### config.mk
export PLATFORM = ihp-sg13g2
export DESIGN_NAME = tqvp_ofdm_demap
export DESIGN_NICKNAME = d
export VERILOG_FILES = /design/src/rtl/tqvp_ofdm_demap.sv
export SDC_FILE = /design/constraint.sdc
export NUM_CORES = 1
export LEC_CHECK = 0
export BUFFER_PORTS_ARGS = -buffer_cell sg13g2_buf_2
export CAP_MARGIN = 20
export CORE_MARGIN = 25
export CORE_UTILIZATION = 51
export CTS_CLUSTER_DIAMETER = 80
export DETAILED_ROUTE_END_ITERATION = 12
export PLACE_DENSITY_LB_ADDON = 0.3
export SKIP_CTS_REPAIR_TIMING = 1
export SLEW_MARGIN = 15
export SYNTH_ARGS = -nofsm -noshare
export SYNTH_HDL_FRONTEND = slang
export SYNTH_SLANG_ARGS = --single-unit
### constraint.sdc
create_clock -name clk -period 1.15 [get_ports clk]
set_input_delay 0.1725 -clock clk [delete_from_list [all_inputs] [get_ports clk]]
set_output_delay 0.1725 -clock clk [all_outputs]
set_load 0.02 [all_outputs]
### src/rtl/tqvp_ofdm_demap.sv
// tqvp_ofdm_demap: QPSK/16-QAM hard-decision slicer that packs symbol bits into bytes behind a small register file
module tqvp_ofdm_demap (
    input  logic       clk,
    input  logic       rst_n,
    input  logic [7:0] ui_in,
    output logic [7:0] uo_out,
    input  logic [3:0] address,
    input  logic       data_write,
    input  logic [7:0] data_in,
    output logic [7:0] data_out
);
    typedef enum logic [1:0] {IDLE, SLICE, PACK} state_t;
    state_t state, state_next;
    logic scheme, valid, overrun;
    logic [7:0] sym, data, eras, acc, packed_acc;
    logic [2:0] acc_bits;
    logic [3:0] bits, slice_bits, total;
    logic [8:0] eras_sum;
    logic wr_ctrl, wr_stat, wr_sym, clr, sch_chg, busy, sym_go, done, stat_clr_valid;
    logic signed [3:0] i_val, q_val;
    logic unused_ok;

    // 16-QAM Gray slicer: -8..-2 -> 00, -1 -> 01, 0..1 -> 11, 2..7 -> 10
    function automatic logic [1:0] qam(input logic signed [3:0] v);
        return v[3] ? (&v ? 2'b01 : 2'b00) : (v > 4'sd1 ? 2'b10 : 2'b11);
    endfunction

    assign wr_ctrl        = data_write && address == 4'h0;
    assign wr_stat        = data_write && address == 4'h1;
    assign wr_sym         = data_write && address == 4'h2;
    assign clr            = wr_ctrl && data_in[0];
    assign sch_chg        = wr_ctrl && data_in[1] != scheme;
    assign busy           = state != IDLE;
    assign sym_go         = wr_sym && !busy;
    assign i_val          = sym[3:0];
    assign q_val          = sym[7:4];
    assign slice_bits     = scheme ? {qam(i_val), qam(q_val)} : {2'b00, i_val[3], q_val[3]};
    assign eras_sum       = {1'b0, eras} + {8'b0, ~|sym[3:0]} + {8'b0, ~|sym[7:4]};
    assign total          = {1'b0, acc_bits} + (scheme ? 4'd4 : 4'd2);
    assign done           = total == 4'd8;
    assign packed_acc     = acc | ({4'b0, bits} << acc_bits);
    assign stat_clr_valid = wr_stat && data_in[0];
    assign uo_out         = {6'b0, valid, 1'b0};
    assign unused_ok      = &{1'b0, ui_in};
    assign data_out = address == 4'h0 ? {6'b0, scheme, 1'b0} :
                      address == 4'h1 ? {2'b0, acc_bits, busy, overrun, valid} :
                      address == 4'h2 ? sym :
                      address == 4'h3 ? data :
                      address == 4'h4 ? eras : 8'h00;

    // state register
    always_ff @(posedge clk or negedge rst_n) begin
        if (!rst_n) state <= IDLE;
        else state <= state_next;
    end

    // IDLE -> SLICE on an accepted symbol, SLICE -> PACK -> IDLE; clear or scheme change aborts
    always_comb begin
        state_next = state;
        case (state)
            IDLE:    if (sym_go) state_next = SLICE;
            SLICE:   state_next = PACK;
            default: state_next = IDLE;
        endcase
        if (clr || sch_chg) state_next = IDLE;
    end

    // registers, slicing, erasure counting and byte packing
    always_ff @(posedge clk or negedge rst_n) begin
        if (!rst_n) begin
            scheme   <= 1'b0;
            sym      <= 8'h00;
            data     <= 8'h00;
            eras     <= 8'h00;
            acc      <= 8'h00;
            acc_bits <= 3'd0;
            bits     <= 4'h0;
            valid    <= 1'b0;
            overrun  <= 1'b0;
        end else begin
            if (wr_ctrl) scheme <= data_in[1];
            if (sym_go) sym <= data_in;
            if (clr) begin
                data     <= 8'h00;
                eras     <= 8'h00;
                acc      <= 8'h00;
                acc_bits <= 3'd0;
                valid    <= 1'b0;
                overrun  <= 1'b0;
            end else begin
                if (wr_stat && data_in[0]) valid <= 1'b0;
                if (wr_stat && data_in[1]) overrun <= 1'b0;
                if (wr_sym && busy) overrun <= 1'b1;
                if (sch_chg) begin
                    acc      <= 8'h00;
                    acc_bits <= 3'd0;
                end else if (state == SLICE) begin
                    bits <= slice_bits;
                    eras <= eras_sum[8] ? 8'hFF : eras_sum[7:0];
                end else if (state == PACK) begin
                    if (done) begin
                        acc      <= 8'h00;
                        acc_bits <= 3'd0;
                        if (valid && !stat_clr_valid) overrun <= 1'b1;
                        else begin
                            data  <= packed_acc;
                            valid <= 1'b1;
                        end
                    end else begin
                        acc      <= packed_acc;
                        acc_bits <= total[2:0];
                    end
                end
            end
        end
    end
endmodule

==> results of run 1 <==
## layer usage
metal	wire [um]	part of all wire (%)	vias to the layer above
Metal1	-	-	1133
Metal2	4650	52	993
Metal3	3770	42	77
Metal4	447	5.0	3
Metal5	22	0.25	-
## worst max-delay path, cell delays in order (launching register included)
cell,delay (ps)
sg13g2_dfrbpq_1,190
sg13g2_nor4_2,150
sg13g2_buf_2,130
sg13g2_o21ai_1,80
sg13g2_buf_1,90
sg13g2_a21oi_2,80
sg13g2_nand4_1,140
sg13g2_buf_4,120
sg13g2_o21ai_1,50
## cell usage in the layout (no fill, tap or decap), types with 13 or more instances in the layout
| cell type | instances |
|---|---|
| sg13g2_buf_1 | 46 |
| sg13g2_dfrbpq_1 | 41 |
| sg13g2_buf_2 | 35 |
| sg13g2_nand2_1 | 27 |
| sg13g2_a22oi_1 | 17 |
| sg13g2_o21ai_1 | 17 |
| sg13g2_a21oi_1 | 16 |
| sg13g2_buf_4 | 14 |
| sg13g2_inv_1 | 13 |
| sg13g2_mux2_1 | 13 |
## cells in the mapped netlist
cell type | n | area [um^2]
sg13g2_dfrbpq_1 | 43 | 2110
sg13g2_nand2_1 | 34 | 247
sg13g2_a21oi_1 | 22 | 200
sg13g2_a22oi_1 | 17 | 184
sg13g2_buf_1 | 17 | 123
sg13g2_o21ai_1 | 17 | 154
sg13g2_mux2_1 | 13 | 236
sg13g2_nand3_1 | 11 | 99.8
sg13g2_nand3b_1 | 11 | 140
sg13g2_and2_1 | 9 | 81.6
sg13g2_inv_1 | 8 | 43.5
sg13g2_a221oi_1 | 7 | 102
sg13g2_nand4_1 | 6 | 65.3
sg13g2_nor2_1 | 6 | 43.5
sg13g2_nor2b_1 | 5 | 45.4
sg13g2_xnor2_1 | 5 | 72.6
sg13g2_nand2b_1 | 4 | 36.3
sg13g2_nor4_2 | 4 | 87.1
sg13g2_a21o_1 | 3 | 38.1
sg13g2_buf_2 | 3 | 27.2
sg13g2_nor3_1 | 3 | 27.2
sg13g2_or2_1 | 3 | 27.2
sg13g2_a21oi_2 | 2 | 29.0
sg13g2_and3_1 | 2 | 25.4
sg13g2_xor2_1 | 2 | 29.0
sg13g2_and4_1 | 1 | 14.5
sg13g2_nand2_2 | 1 | 10.9
sg13g2_tielo | 1 | 7.26
## how the worst min path moves through the flow
stage,startpoint,end,cells past startpoint
3_3_place_gp,acc[5],acc[5],2
4_1_cts,data_in[5],sym[5],2
6_report,data_in[5],sym[5],2
5_1_grt,data_in[5],sym[5],2
2_1_floorplan,acc[4],acc[4],2
3_5_place_dp,acc[5],acc[5],2
## flip-flops by register name, indices dropped and copies added, names as in the netlist
name      count
bits          4
state         2
eras          8
acc_bits      2
scheme        1
sym           8
data          8
overrun       1
acc           8
valid         1
## power breakdown
| group | switching [uW] | internal, uW |
|---|---|---|
| logic | 511 | 414 |
| registers | 157 | 2460 |
| clock network | 337 | 301 |
## through the flow
stage	hold WS [ps]	setup slack, ps	TNS [ps]
3_3_place_gp	283	-87.1	-2030
6_report	137	-19.4	-37.1
2_1_floorplan	262	5.75	0
3_5_place_dp	281	-151	-2620
4_1_cts	126	-142	-1180
5_1_grt	109	-97.7	-905
## logic make-up (layout without fill, tap and decap cells)
family | Yosys count | count (layout) | synth area share (%)
other cells | 1 | 7 | 0.169
flops | 43 | 43 | 49.0
xor+xnor | 7 | 7 | 2.36
buf+inv | 28 | 112 | 4.51
compound gates | 68 | 68 | 16.4
mux | 13 | 13 | 5.48
simple gates | 100 | 100 | 22.1
## cell type report
cell class	count	area, um^2	area share [%]
sequential	43	2110	40.2
multi-input combinational	188	2060	39.3
timing repair buffer	90	818	15.6
clock buffer	9	131	2.49
tie	7	50.8	0.969
inverter	8	43.5	0.830
clock inverter	5	27.2	0.519
==> summary.log, run 1 <==
qor: clocking.number_of_buffers_created_by_cts 9
qor: sta.slew_violations 0
qor: layout.layout.cell_area.non_filler 5240 um^2
qor: global_routing.global_route.usage.metal2 15.5%
qor: drt.drt_pre_antenna_iters 4
qor: layout.final_core_util 66.1%
qor: drt.via_density_per_instance 6.30
qor: worst_setup_path.rr_worst_depth 8
qor: worst_setup_path.critPathRequiredTime 1230 ps
qor: sta.layout_worst_path_cycle_share 102%
qor: floorplan.die_y 142 um
qor: worst_setup_path.timing.critical_path.from_type register
qor: sta.maxSlewHeadroom 91.6%
qor: layout.layoutNonFillerInstCount 350
qor: placed_design.place_hpwl 6.86 mm
qor: clocking.tritoncts built
qor: sta.rsz_0062_raised_after_global_routing true
qor: layout.antennaDiodeCount 0
qor: sta.finalCriticalPeriod 1170 ps
qor: worst_setup_path.timing.critical_path.to_type register
qor: global_routing.grt_pass1_vias 2179
qor: yosys.postSynthAreaPerCell 16.6 um^2
qor: sta.pins_over_their_fanout_limit 0
qor: global_routing.grt_first_pass_wirelength 13.5 mm
qor: global_routing.pin_count_of_the_biggest_net_entering_global_routing 9
qor: drt.ant_nets 0
qor: drt.vias 2206
qor: worst_setup_path.crit_start sym[5]
qor: global_routing.globalRoute.totalOverflow 0
qor: placed_design.routabilityCongestion 0.490
qor: yosys.yosysWarningCount 1
qor: power_and_ir_drop.power.density_cell_area 798 nW/um^2
qor: outcome.run_status finished with violations
qor: floorplan.num_ports 39
qor: global_routing.grtUsagemetal3 9.27%
qor: floorplan.coreArea 7930 um^2
qor: yosys.synthesis.instances 260
qor: sta.actual_slew_at_the_worst_max_slew_pin 211 ps
qor: global_routing.grt_busiest_layer Metal2
qor: power_and_ir_drop.power.ir.vdd_worst 8630 uV
qor: yosys.ys_seq_area_share 49.0%
qor: layout.fillerInstances 402
qor: placed_design.placed_cells 323
qor: outcome.failing_checks setup timing
qor: layout.fin_nets 370
qor: drt.dr.first_iter.drc_count 134
qor: layout.layout-drive-gt1-share 22.6%
qor: clocking.worst_setup_hold_path_clk_slew 40 ps
qor: sta.post-route-worst-setup-slack -19.4 ps
qor: sta.finClkSkew 2.93 ps
qor: worst_setup_path.worstReg2RegStart sym[5]
qor: drt.routed_wl 8.89 mm
qor: floorplan.dieArea 20100 um^2
qor: power_and_ir_drop.cellLeakagePower 0.196 uW
qor: layout.synthToLayoutAreaGrowth 21.8%
qor: worst_setup_path.timing_endpoint_of_the_critical_path eras[1]
qor: global_routing.grt_antenna_before_repair 0
qor: worst_setup_path.worstPathArrival 1250 ps
qor: worst_setup_path.rr_endpoint eras[1]
qor: floorplan.rows 23
qor: yosys.yosys_register_bits 43
qor: global_routing.grt_use_total 6.00%
qor: floorplan.width_of_the_die 142 um
qor: worst_setup_path.reg2reg_setup_slack -20 ps
qor: sta.fmax 0.855 GHz
qor: sta.hold_viol_final 0
qor: clocking.cts_sink_cnt 43
qor: run.drv.max_cap_violation_count 0
qor: clocking.cts_buffer_depth 2
qor: min_path.min-delay-path-class primary input to register
qor: global_routing.use_metal4 0%
qor: worst_setup_path.timing.setup.critical_path_class register to register
qor: clocking.clk_latency 220 ps
qor: floorplan.initial_cell_density_of_the_core 54.3%
qor: clocking.clock_tree_root sg13g2_buf_4
qor: yosys.mapped_cell_area 4300 um^2
qor: drt.avgRoutedWirePerCell 25.4 um
qor: worst_setup_path.crit_fanout 5
qor: placed_design.detailed_place.area 4860 um^2
qor: sta.setup_viol 4
qor: placed_design.numPortBuffers 23
qor: clocking.h_tree_levels 3
qor: floorplan.tap_cells 0
qor: power_and_ir_drop.total_power 4180 uW
qor: drt.drc 0
qor: yosys.synth_cell_type_count 28
No activity file was read; power rests on OpenSTA's default activity.
==> run 2, diff against run 1 <==
Settings changed: CTS_BUF_LIST set to sg13g2_buf_8 sg13g2_buf_16, MAX_ROUTING_LAYER set to Metal4.
==> run 2 against run 1 <==
  * The flow still finishes with violations (setup timing)
  * Design area is 0.42% higher
  * Via count shrank 2.4%
  * Worst hold slack improved by 56 ps
  * Clock power up 52%
  * Combinational power is 2.5% lower
  * Sequential share of layout area shrank 0.13 points
  * First-iteration DRC count fell by 13%
  * Non-clock buffer count fell by 1
  * Critical path type unchanged
  * Highest routed layer is now Metal4
==> summary.log, run 2 (synthesis results as in run 1) <==
qor: floorplan.num_ports 39 [unchanged]
qor: sta.maxSlewHeadroom 91.5% [was 91.6%]
qor: worst_setup_path.critical_path.cell_chain nor4_2, buf_2, o21ai_1, buf_1, a21oi_2, nand4_1, buf_4, o21ai_1 [unchanged]
qor: worst_setup_path.buf_inv_on_cp 3 [unchanged]
qor: layout.antennaDiodeCount 0 [unchanged]
qor: layout.fin_nets 369 [was 370]
qor: worst_setup_path.critPathSlowestCell sg13g2_dfrbpq_2 [was sg13g2_dfrbpq_1]
qor: sta.finClkSkew 1.77 ps [was 2.93 ps]
qor: min_path.worstHoldStart data_in[5] [unchanged]
qor: worst_setup_path.crit_start sym[5] [unchanged]
qor: floorplan.die_y 142 um [unchanged]
qor: global_routing.pin_count_of_the_biggest_net_entering_global_routing 9 [unchanged]
qor: sta.fmax 0.842 GHz [was 0.855 GHz]
qor: sta.finalCriticalPeriod 1190 ps [was 1170 ps]
qor: floorplan.tap_cells 0 [unchanged]
qor: min_path.holdPathStages 2 [unchanged]
qor: sta.setup_viol 2 [was 4]
qor: layout.final_common_cell sg13g2_buf_1 [unchanged]
qor: floorplan.coreArea 7930 um^2 [unchanged]
qor: worst_setup_path.worstPathArrival 1210 ps [was 1250 ps]
qor: sta.layout_worst_path_cycle_share 103% [was 102%]
qor: worst_setup_path.reg2reg_setup_slack -40 ps [was -20 ps]
qor: clocking.clock_tree_root sg13g2_buf_8 [was sg13g2_buf_4]
qor: placed_design.routabilityCongestion 0.603 [was 0.490]
qor: power_and_ir_drop.cellLeakagePower 0.198 uW [was 0.196 uW]
qor: worst_setup_path.rr_endpoint eras[1] [unchanged]
qor: clocking.h_tree_levels 3 [unchanged]
qor: clocking.clk_latency 170 ps [was 220 ps]
qor: run.drv.max_cap_violation_count 0 [unchanged]
qor: worst_setup_path.worst_path_largest_cell_delay 190 ps [about the same]
qor: global_routing.grt_pass1_vias 2171 [was 2179]
qor: worst_setup_path.timing.critical_path.from_type register [unchanged]
qor: global_routing.grt_antenna_before_repair 0 [unchanged]
qor: drt.routed_wl 8.63 mm [was 8.89 mm]
qor: clocking.cts_sink_cnt 43 [unchanged]
qor: clocking.cts_buffer_depth 2 [unchanged]
qor: outcome.failing_checks setup timing [unchanged]
qor: worst_setup_path.rr_worst_depth 8 [unchanged]
qor: worst_setup_path.critical_path.most_common_cell sg13g2_o21ai_1 [unchanged]
qor: drt.drc 0 [unchanged]
qor: layout.synthToLayoutAreaGrowth 22.3% [was 21.8%]
qor: clocking.worst_setup_hold_path_clk_slew 30 ps [was 40 ps]
qor: global_routing.grt_use_total 8.41% [was 6.00%]
qor: outcome.run_status finished with violations [unchanged]
qor: floorplan.dieArea 20100 um^2 [unchanged]
qor: drt.avgRoutedWirePerCell 24.7 um [was 25.4 um]
qor: min_path.hold_path_end sym[5] [unchanged]
qor: layout.fillerInstances 399 [was 402]
qor: worst_setup_path.timing.critical_path.to_type register [unchanged]
qor: placed_design.placed_cells 323 [unchanged]
qor: global_routing.global_route.usage.metal2 15.7% [was 15.5%]
qor: global_routing.grt_busiest_layer Metal2 [unchanged]
qor: layout.final_core_util 66.4% [was 66.1%]
qor: placed_design.place_hpwl 6.86 mm [unchanged]
qor: floorplan.rows 23 [unchanged]
qor: layout.layout-drive-gt1-share 19.2% [was 22.6%]
qor: global_routing.globalRoute.totalOverflow 0 [unchanged]
qor: layout.most-common-layout-cells 46 x sg13g2_buf_1, 40 x sg13g2_dfrbpq_1, 35 x sg13g2_buf_2 [was 46 x sg13g2_buf_1, 41 x sg13g2_dfrbpq_1, 35 x sg13g2_buf_2]
qor: sta.post-route-worst-setup-slack -37.1 ps [was -19.4 ps]
qor: worst_setup_path.worstReg2RegStart sym[5] [unchanged]
qor: placed_design.pre_cts_ws -151 ps [unchanged]
qor: global_routing.grtUsagemetal3 9.30% [was 9.27%]
qor: sta.pins_over_their_fanout_limit 0 [unchanged]
qor: clocking.number_of_buffers_created_by_cts 9 [unchanged]
qor: power_and_ir_drop.power.density_cell_area 855 nW/um^2 [was 798 nW/um^2]
qor: worst_setup_path.cpLargestDelayFamily buffers and inverters [unchanged]
qor: sta.rsz_0062_raised_after_global_routing true [unchanged]
qor: global_routing.grt_first_pass_wirelength 13.6 mm [was 13.5 mm]
qor: layout.layoutNonFillerInstCount 349 [was 350]
qor: min_path.min-delay-path-class primary input to register [unchanged]
qor: clocking.tritoncts built [unchanged]
qor: power_and_ir_drop.power.ir.vdd_worst 9530 uV [was 8630 uV]
qor: drt.vias 2152 [was 2206]
qor: placed_design.numPortBuffers 23 [unchanged]
qor: sta.hold_viol_final 0 [unchanged]
qor: sta.actual_slew_at_the_worst_max_slew_pin 213 ps [was 211 ps]
qor: floorplan.width_of_the_die 142 um [unchanged]
qor: worst_setup_path.critPathRequiredTime 1170 ps [was 1230 ps]
qor: drt.ant_nets 0 [unchanged]
qor: worst_setup_path.timing.setup.critical_path_class register to register [unchanged]
qor: floorplan.initial_cell_density_of_the_core 54.3% [unchanged]
qor: drt.via_density_per_instance 6.17 [was 6.30]
qor: sta.slew_violations 0 [unchanged]
qor: global_routing.use_metal4 0% [unchanged]
qor: worst_setup_path.crit_fanout 5 [unchanged]
qor: drt.dr.first_iter.drc_count 117 [was 134]
qor: drt.drt_pre_antenna_iters 4 [unchanged]
==> run 2: changes by cell type in the layout (fill, tap and decap cells not counted), sizes merged <==
cell and change:
buf -1
==> run 2: worst max-delay path by stage <==
stage / cells past startpoint / end / slack, ps
2_1_floorplan: 5 / eras[4] / 6
3_3_place_gp: 8 / acc[4] / -90
3_5_place_dp: 6 / eras[1] / -150
4_1_cts: 5 / eras[1] / -130
5_1_grt: 8 / eras[1] / -110
6_report: 8 / eras[1] / -40
==> run 2: per-layer routing <==
layer | share of wire [%] | up-vias | routed length, um
Metal5 | 0 | - | 0
Metal4 | 3.2 | 0 | 275
Metal3 | 43 | 53 | 3710
Metal2 | 54 | 963 | 4640
Metal1 | - | 1136 | -
==> run 2: final cells by class <==
class / instances / area, um^2 / area share (%)
clock buffers: 9 / 212 / 4.03
clock inverters: 5 / 27.2 / 0.517
inverters: 8 / 43.5 / 0.827
multi-input cells: 188 / 2010 / 38.1
flip-flops and latches: 43 / 2110 / 40.1
tie cells: 7 / 50.8 / 0.965
repair buffers: 89 / 813 / 15.4
==> run 2: per-stage QoR <==
stage	hold slack, ps	total power, uW	setup TNS (ps)	instance area [um^2]
final	193	4500	-54.2	5270
after floorplan	262	3160	0	4350
after global placement	283	3450	-2030	4860
after detailed placement	281	3480	-2620	4860
after CTS	181	4460	-1010	5100
after global routing	176	4720	-615	5270
==> run 2: where the power goes <==
group          internal [uW]  total (uW)  switching, uW
Sequential              2470        2630            159
Combinational            407         902            494
Clock                    588         969            382
==> run 3, diff against run 2 <==
--- a/config.mk
+++ b/config.mk
@@ -9,2 +9,3 @@
 export CAP_MARGIN = 20
+export CORE_ASPECT_RATIO = 0.9
 export CORE_MARGIN = 25
==> constraint.sdc (replaced) <==
create_clock -name clk -period 1.15 [get_ports clk]
set_input_delay 0.115 -clock clk [delete_from_list [all_inputs] [get_ports clk]]
set_output_delay 0.115 -clock clk [all_outputs]
set_load 0.02 [all_outputs]
==> run 3 against run 2 <==
  * The flow still finishes with violations (setup timing)
  * Core utilization is 2.0 points lower
  * Critical endpoint is now data[0]
  * First-iteration DRC count rose by 9.4%
  * Maximum frequency up 1.4%
  * Critical path type unchanged
==> summary.log, run 3 (synthesis results as in run 1) <==
qor: floorplan.num_ports 39 [unchanged]
qor: worst_setup_path.worst_path_largest_cell_delay 210 ps [was 190 ps]
qor: global_routing.grt_first_pass_wirelength 13.7 mm [was 13.6 mm]
qor: sta.setup_viol 3 [was 2]
qor: worst_setup_path.buf_inv_on_cp 1 [was 3]
qor: worst_setup_path.critPathSlowestCell sg13g2_dfrbpq_2 [unchanged]
qor: placed_design.routabilityCongestion 0.613 [was 0.603]
qor: sta.pins_over_their_fanout_limit 0 [unchanged]
qor: drt.vias 2091 [was 2152]
qor: global_routing.grt_antenna_before_repair 0 [unchanged]
qor: floorplan.rows 22 [was 23]
qor: drt.routed_wl 8.72 mm [was 8.63 mm]
qor: floorplan.dieArea 20100 um^2 [about the same]
qor: layout.final_common_cell sg13g2_buf_1 [unchanged]
qor: min_path.worstHoldStart data_in[4] [was data_in[5]]
qor: floorplan.tap_cells 0 [unchanged]
qor: drt.drt_pre_antenna_iters 4 [unchanged]
qor: clocking.clk_latency 170 ps [about the same]
qor: worst_setup_path.worstPathArrival 1200 ps [was 1210 ps]
qor: sta.fmax 0.854 GHz [was 0.842 GHz]
qor: worst_setup_path.timing.critical_path.depth 6 [was 8]
qor: placed_design.placed_cells 316 [was 323]
qor: sta.hold_viol_final 0 [unchanged]
qor: worst_setup_path.timing.setup.critical_path_class register to register [unchanged]
qor: layout.layout.cell_area.non_filler 5140 um^2 [was 5270 um^2]
qor: drt.drc 0 [unchanged]
qor: sta.finClkSkew 2.78 ps [was 1.77 ps]
qor: layout.layout-drive-gt1-share 16.7% [was 19.2%]
qor: drt.avgRoutedWirePerCell 25.5 um [was 24.7 um]
qor: run.drv.max_cap_violation_count 0 [unchanged]
qor: placed_design.place_hpwl 6.92 mm [was 6.86 mm]
qor: floorplan.width_of_the_die 147 um [was 142 um]
qor: layout.most-common-layout-cells 47 x sg13g2_buf_1, 40 x sg13g2_dfrbpq_1, 33 x sg13g2_nand2_1 [was 46 x sg13g2_buf_1, 40 x sg13g2_dfrbpq_1, 35 x sg13g2_buf_2]
qor: worst_setup_path.crit_start acc_bits[1] [was sym[5]]
qor: worst_setup_path.timing.critical_path.from_type register [unchanged]
qor: layout.fin_nets 362 [was 369]
qor: clocking.worst_setup_hold_path_clk_slew 30 ps [about the same]
qor: worst_setup_path.critPathRequiredTime 1180 ps [was 1170 ps]
qor: layout.synthToLayoutAreaGrowth 19.4% [was 22.3%]
qor: worst_setup_path.rr_worst_depth 6 [was 8]
qor: power_and_ir_drop.cellLeakagePower 0.208 uW [was 0.198 uW]
qor: power_and_ir_drop.power.ir.vdd_worst 5820 uV [was 9530 uV]
qor: floorplan.initial_cell_density_of_the_core 53.9% [was 54.3%]
qor: floorplan.die_y 137 um [was 142 um]
qor: sta.slew_violations 0 [unchanged]
qor: drt.wl_metal4 216 um [was 275 um]
qor: sta.post-route-worst-setup-slack -20.5 ps [was -37.1 ps]
qor: sta.finalCriticalPeriod 1170 ps [was 1190 ps]
qor: drt.routedLengthmetal2 4.41 mm [was 4.64 mm]
qor: layout.antennaDiodeCount 0 [unchanged]
qor: sta.rsz_0062_raised_after_global_routing true [unchanged]
qor: global_routing.pin_count_of_the_biggest_net_entering_global_routing 9 [unchanged]
qor: global_routing.grt_pass1_vias 2173 [was 2171]
qor: worst_setup_path.crit_fanout 8 [was 5]
qor: outcome.failing_checks setup timing [unchanged]
qor: clocking.h_tree_levels 3 [unchanged]
qor: sta.actual_slew_at_the_worst_max_slew_pin 243 ps [was 213 ps]
qor: power_and_ir_drop.power.density_cell_area 869 nW/um^2 [was 855 nW/um^2]
qor: layout.fillerInstances 399 [unchanged]
qor: clocking.cts_buffer_depth 2 [unchanged]
qor: floorplan.coreArea 7980 um^2 [was 7930 um^2]
qor: min_path.holdPathStages 2 [unchanged]
qor: worst_setup_path.cpLargestDelayFamily simple AND/OR/NAND/NOR gates [was buffers and inverters]
qor: worst_setup_path.critical_path.cell_chain xor2_1, nand3_1, a221oi_1, buf_2, nand2_2, o21ai_1 [was nor4_2, buf_2, o21ai_1, buf_1, a21oi_2, nand4_1, buf_4, o21ai_1]
qor: drt.ant_nets 0 [unchanged]
qor: layout.layoutNonFillerInstCount 342 [was 349]
qor: drt.via_density_per_instance 6.11 [was 6.17]
qor: worst_setup_path.timing.critical_path.to_type register [unchanged]
qor: drt.dr.first_iter.drc_count 128 [was 117]
qor: outcome.run_status finished with violations [unchanged]
qor: placed_design.detailed_place.area 4770 um^2 [was 4860 um^2]
qor: placed_design.pre_cts_ws -35.9 ps [was -151 ps]
qor: global_routing.grt_use_total 8.27% [was 8.41%]
qor: clocking.clock_tree_root sg13g2_buf_8 [unchanged]
qor: min_path.min-delay-path-class primary input to register [unchanged]
qor: sta.layout_worst_path_cycle_share 102% [was 103%]
qor: drt.metal3RoutedLength 4.09 mm [was 3.71 mm]
qor: worst_setup_path.worstReg2RegStart acc_bits[1] [was sym[5]]
qor: global_routing.globalRoute.totalOverflow 0 [unchanged]
qor: clocking.tritoncts built [unchanged]
qor: placed_design.numPortBuffers 23 [unchanged]
qor: clocking.cts_sink_cnt 43 [unchanged]
qor: clocking.number_of_buffers_created_by_cts 9 [unchanged]
qor: sta.maxSlewHeadroom 90.3% [was 91.5%]
[run 3: final timing paths]
check                      slack (ps)      end
setup reg to reg                  -20  data[0]
min in group asynchronous         190  overrun
setup / recovery                  -20  data[0]
hold reg to reg                   290   acc[4]
hold / removal                    140   sym[4]
max in group asynchronous         610   acc[2]
[run 3: where the power goes]
group	switching, uW	internal (uW)
logic	495	371
clock network	376	587
registers	161	2470
[run 3: final cells by class]
class	count	area [um^2]	share of cell area (%)
Clock buffer	9	212	4.13
Multi-Input combinational cell	188	2010	39.1
Clock inverter	5	27.2	0.530
Tie cell	7	50.8	0.989
Sequential cell	43	2110	41.1
Timing Repair Buffer	82	684	13.3
Inverter	8	43.5	0.847
[run 3: through the flow]
step | hold WS, ps | util, % | power, uW | TNS [ps]
final | 135 | 64.4 | 4460 | -36.5
after floorplan | 212 | - | 3160 | 0
after CTS | 124 | 62.8 | 4440 | -358
after global routing | 120 | 64.4 | 4660 | -875
after detailed placement | 279 | 59.8 | 3470 | -270
after global placement | 275 | 59.8 | 3440 | -100
[run 3: metal layers]
metal / vias up / share of wire [%] / global-route usage (%)
Metal5: - / 0 / -
Metal4: 0 / 2.5 / 0
Metal3: 35 / 47 / 9.86
Metal2: 936 / 51 / 14.5
Metal1: 1120 / - / -
[run 3: worst reg2reg max path: cells and delay by family, from the launching register on]
kind,cells,stage delay [ps]
AO/OA/AOI/OAI,2,270
flip-flops,1,210
buffers and inverters,1,140
AND/OR/NAND/NOR,2,290
XOR/XNOR,1,140
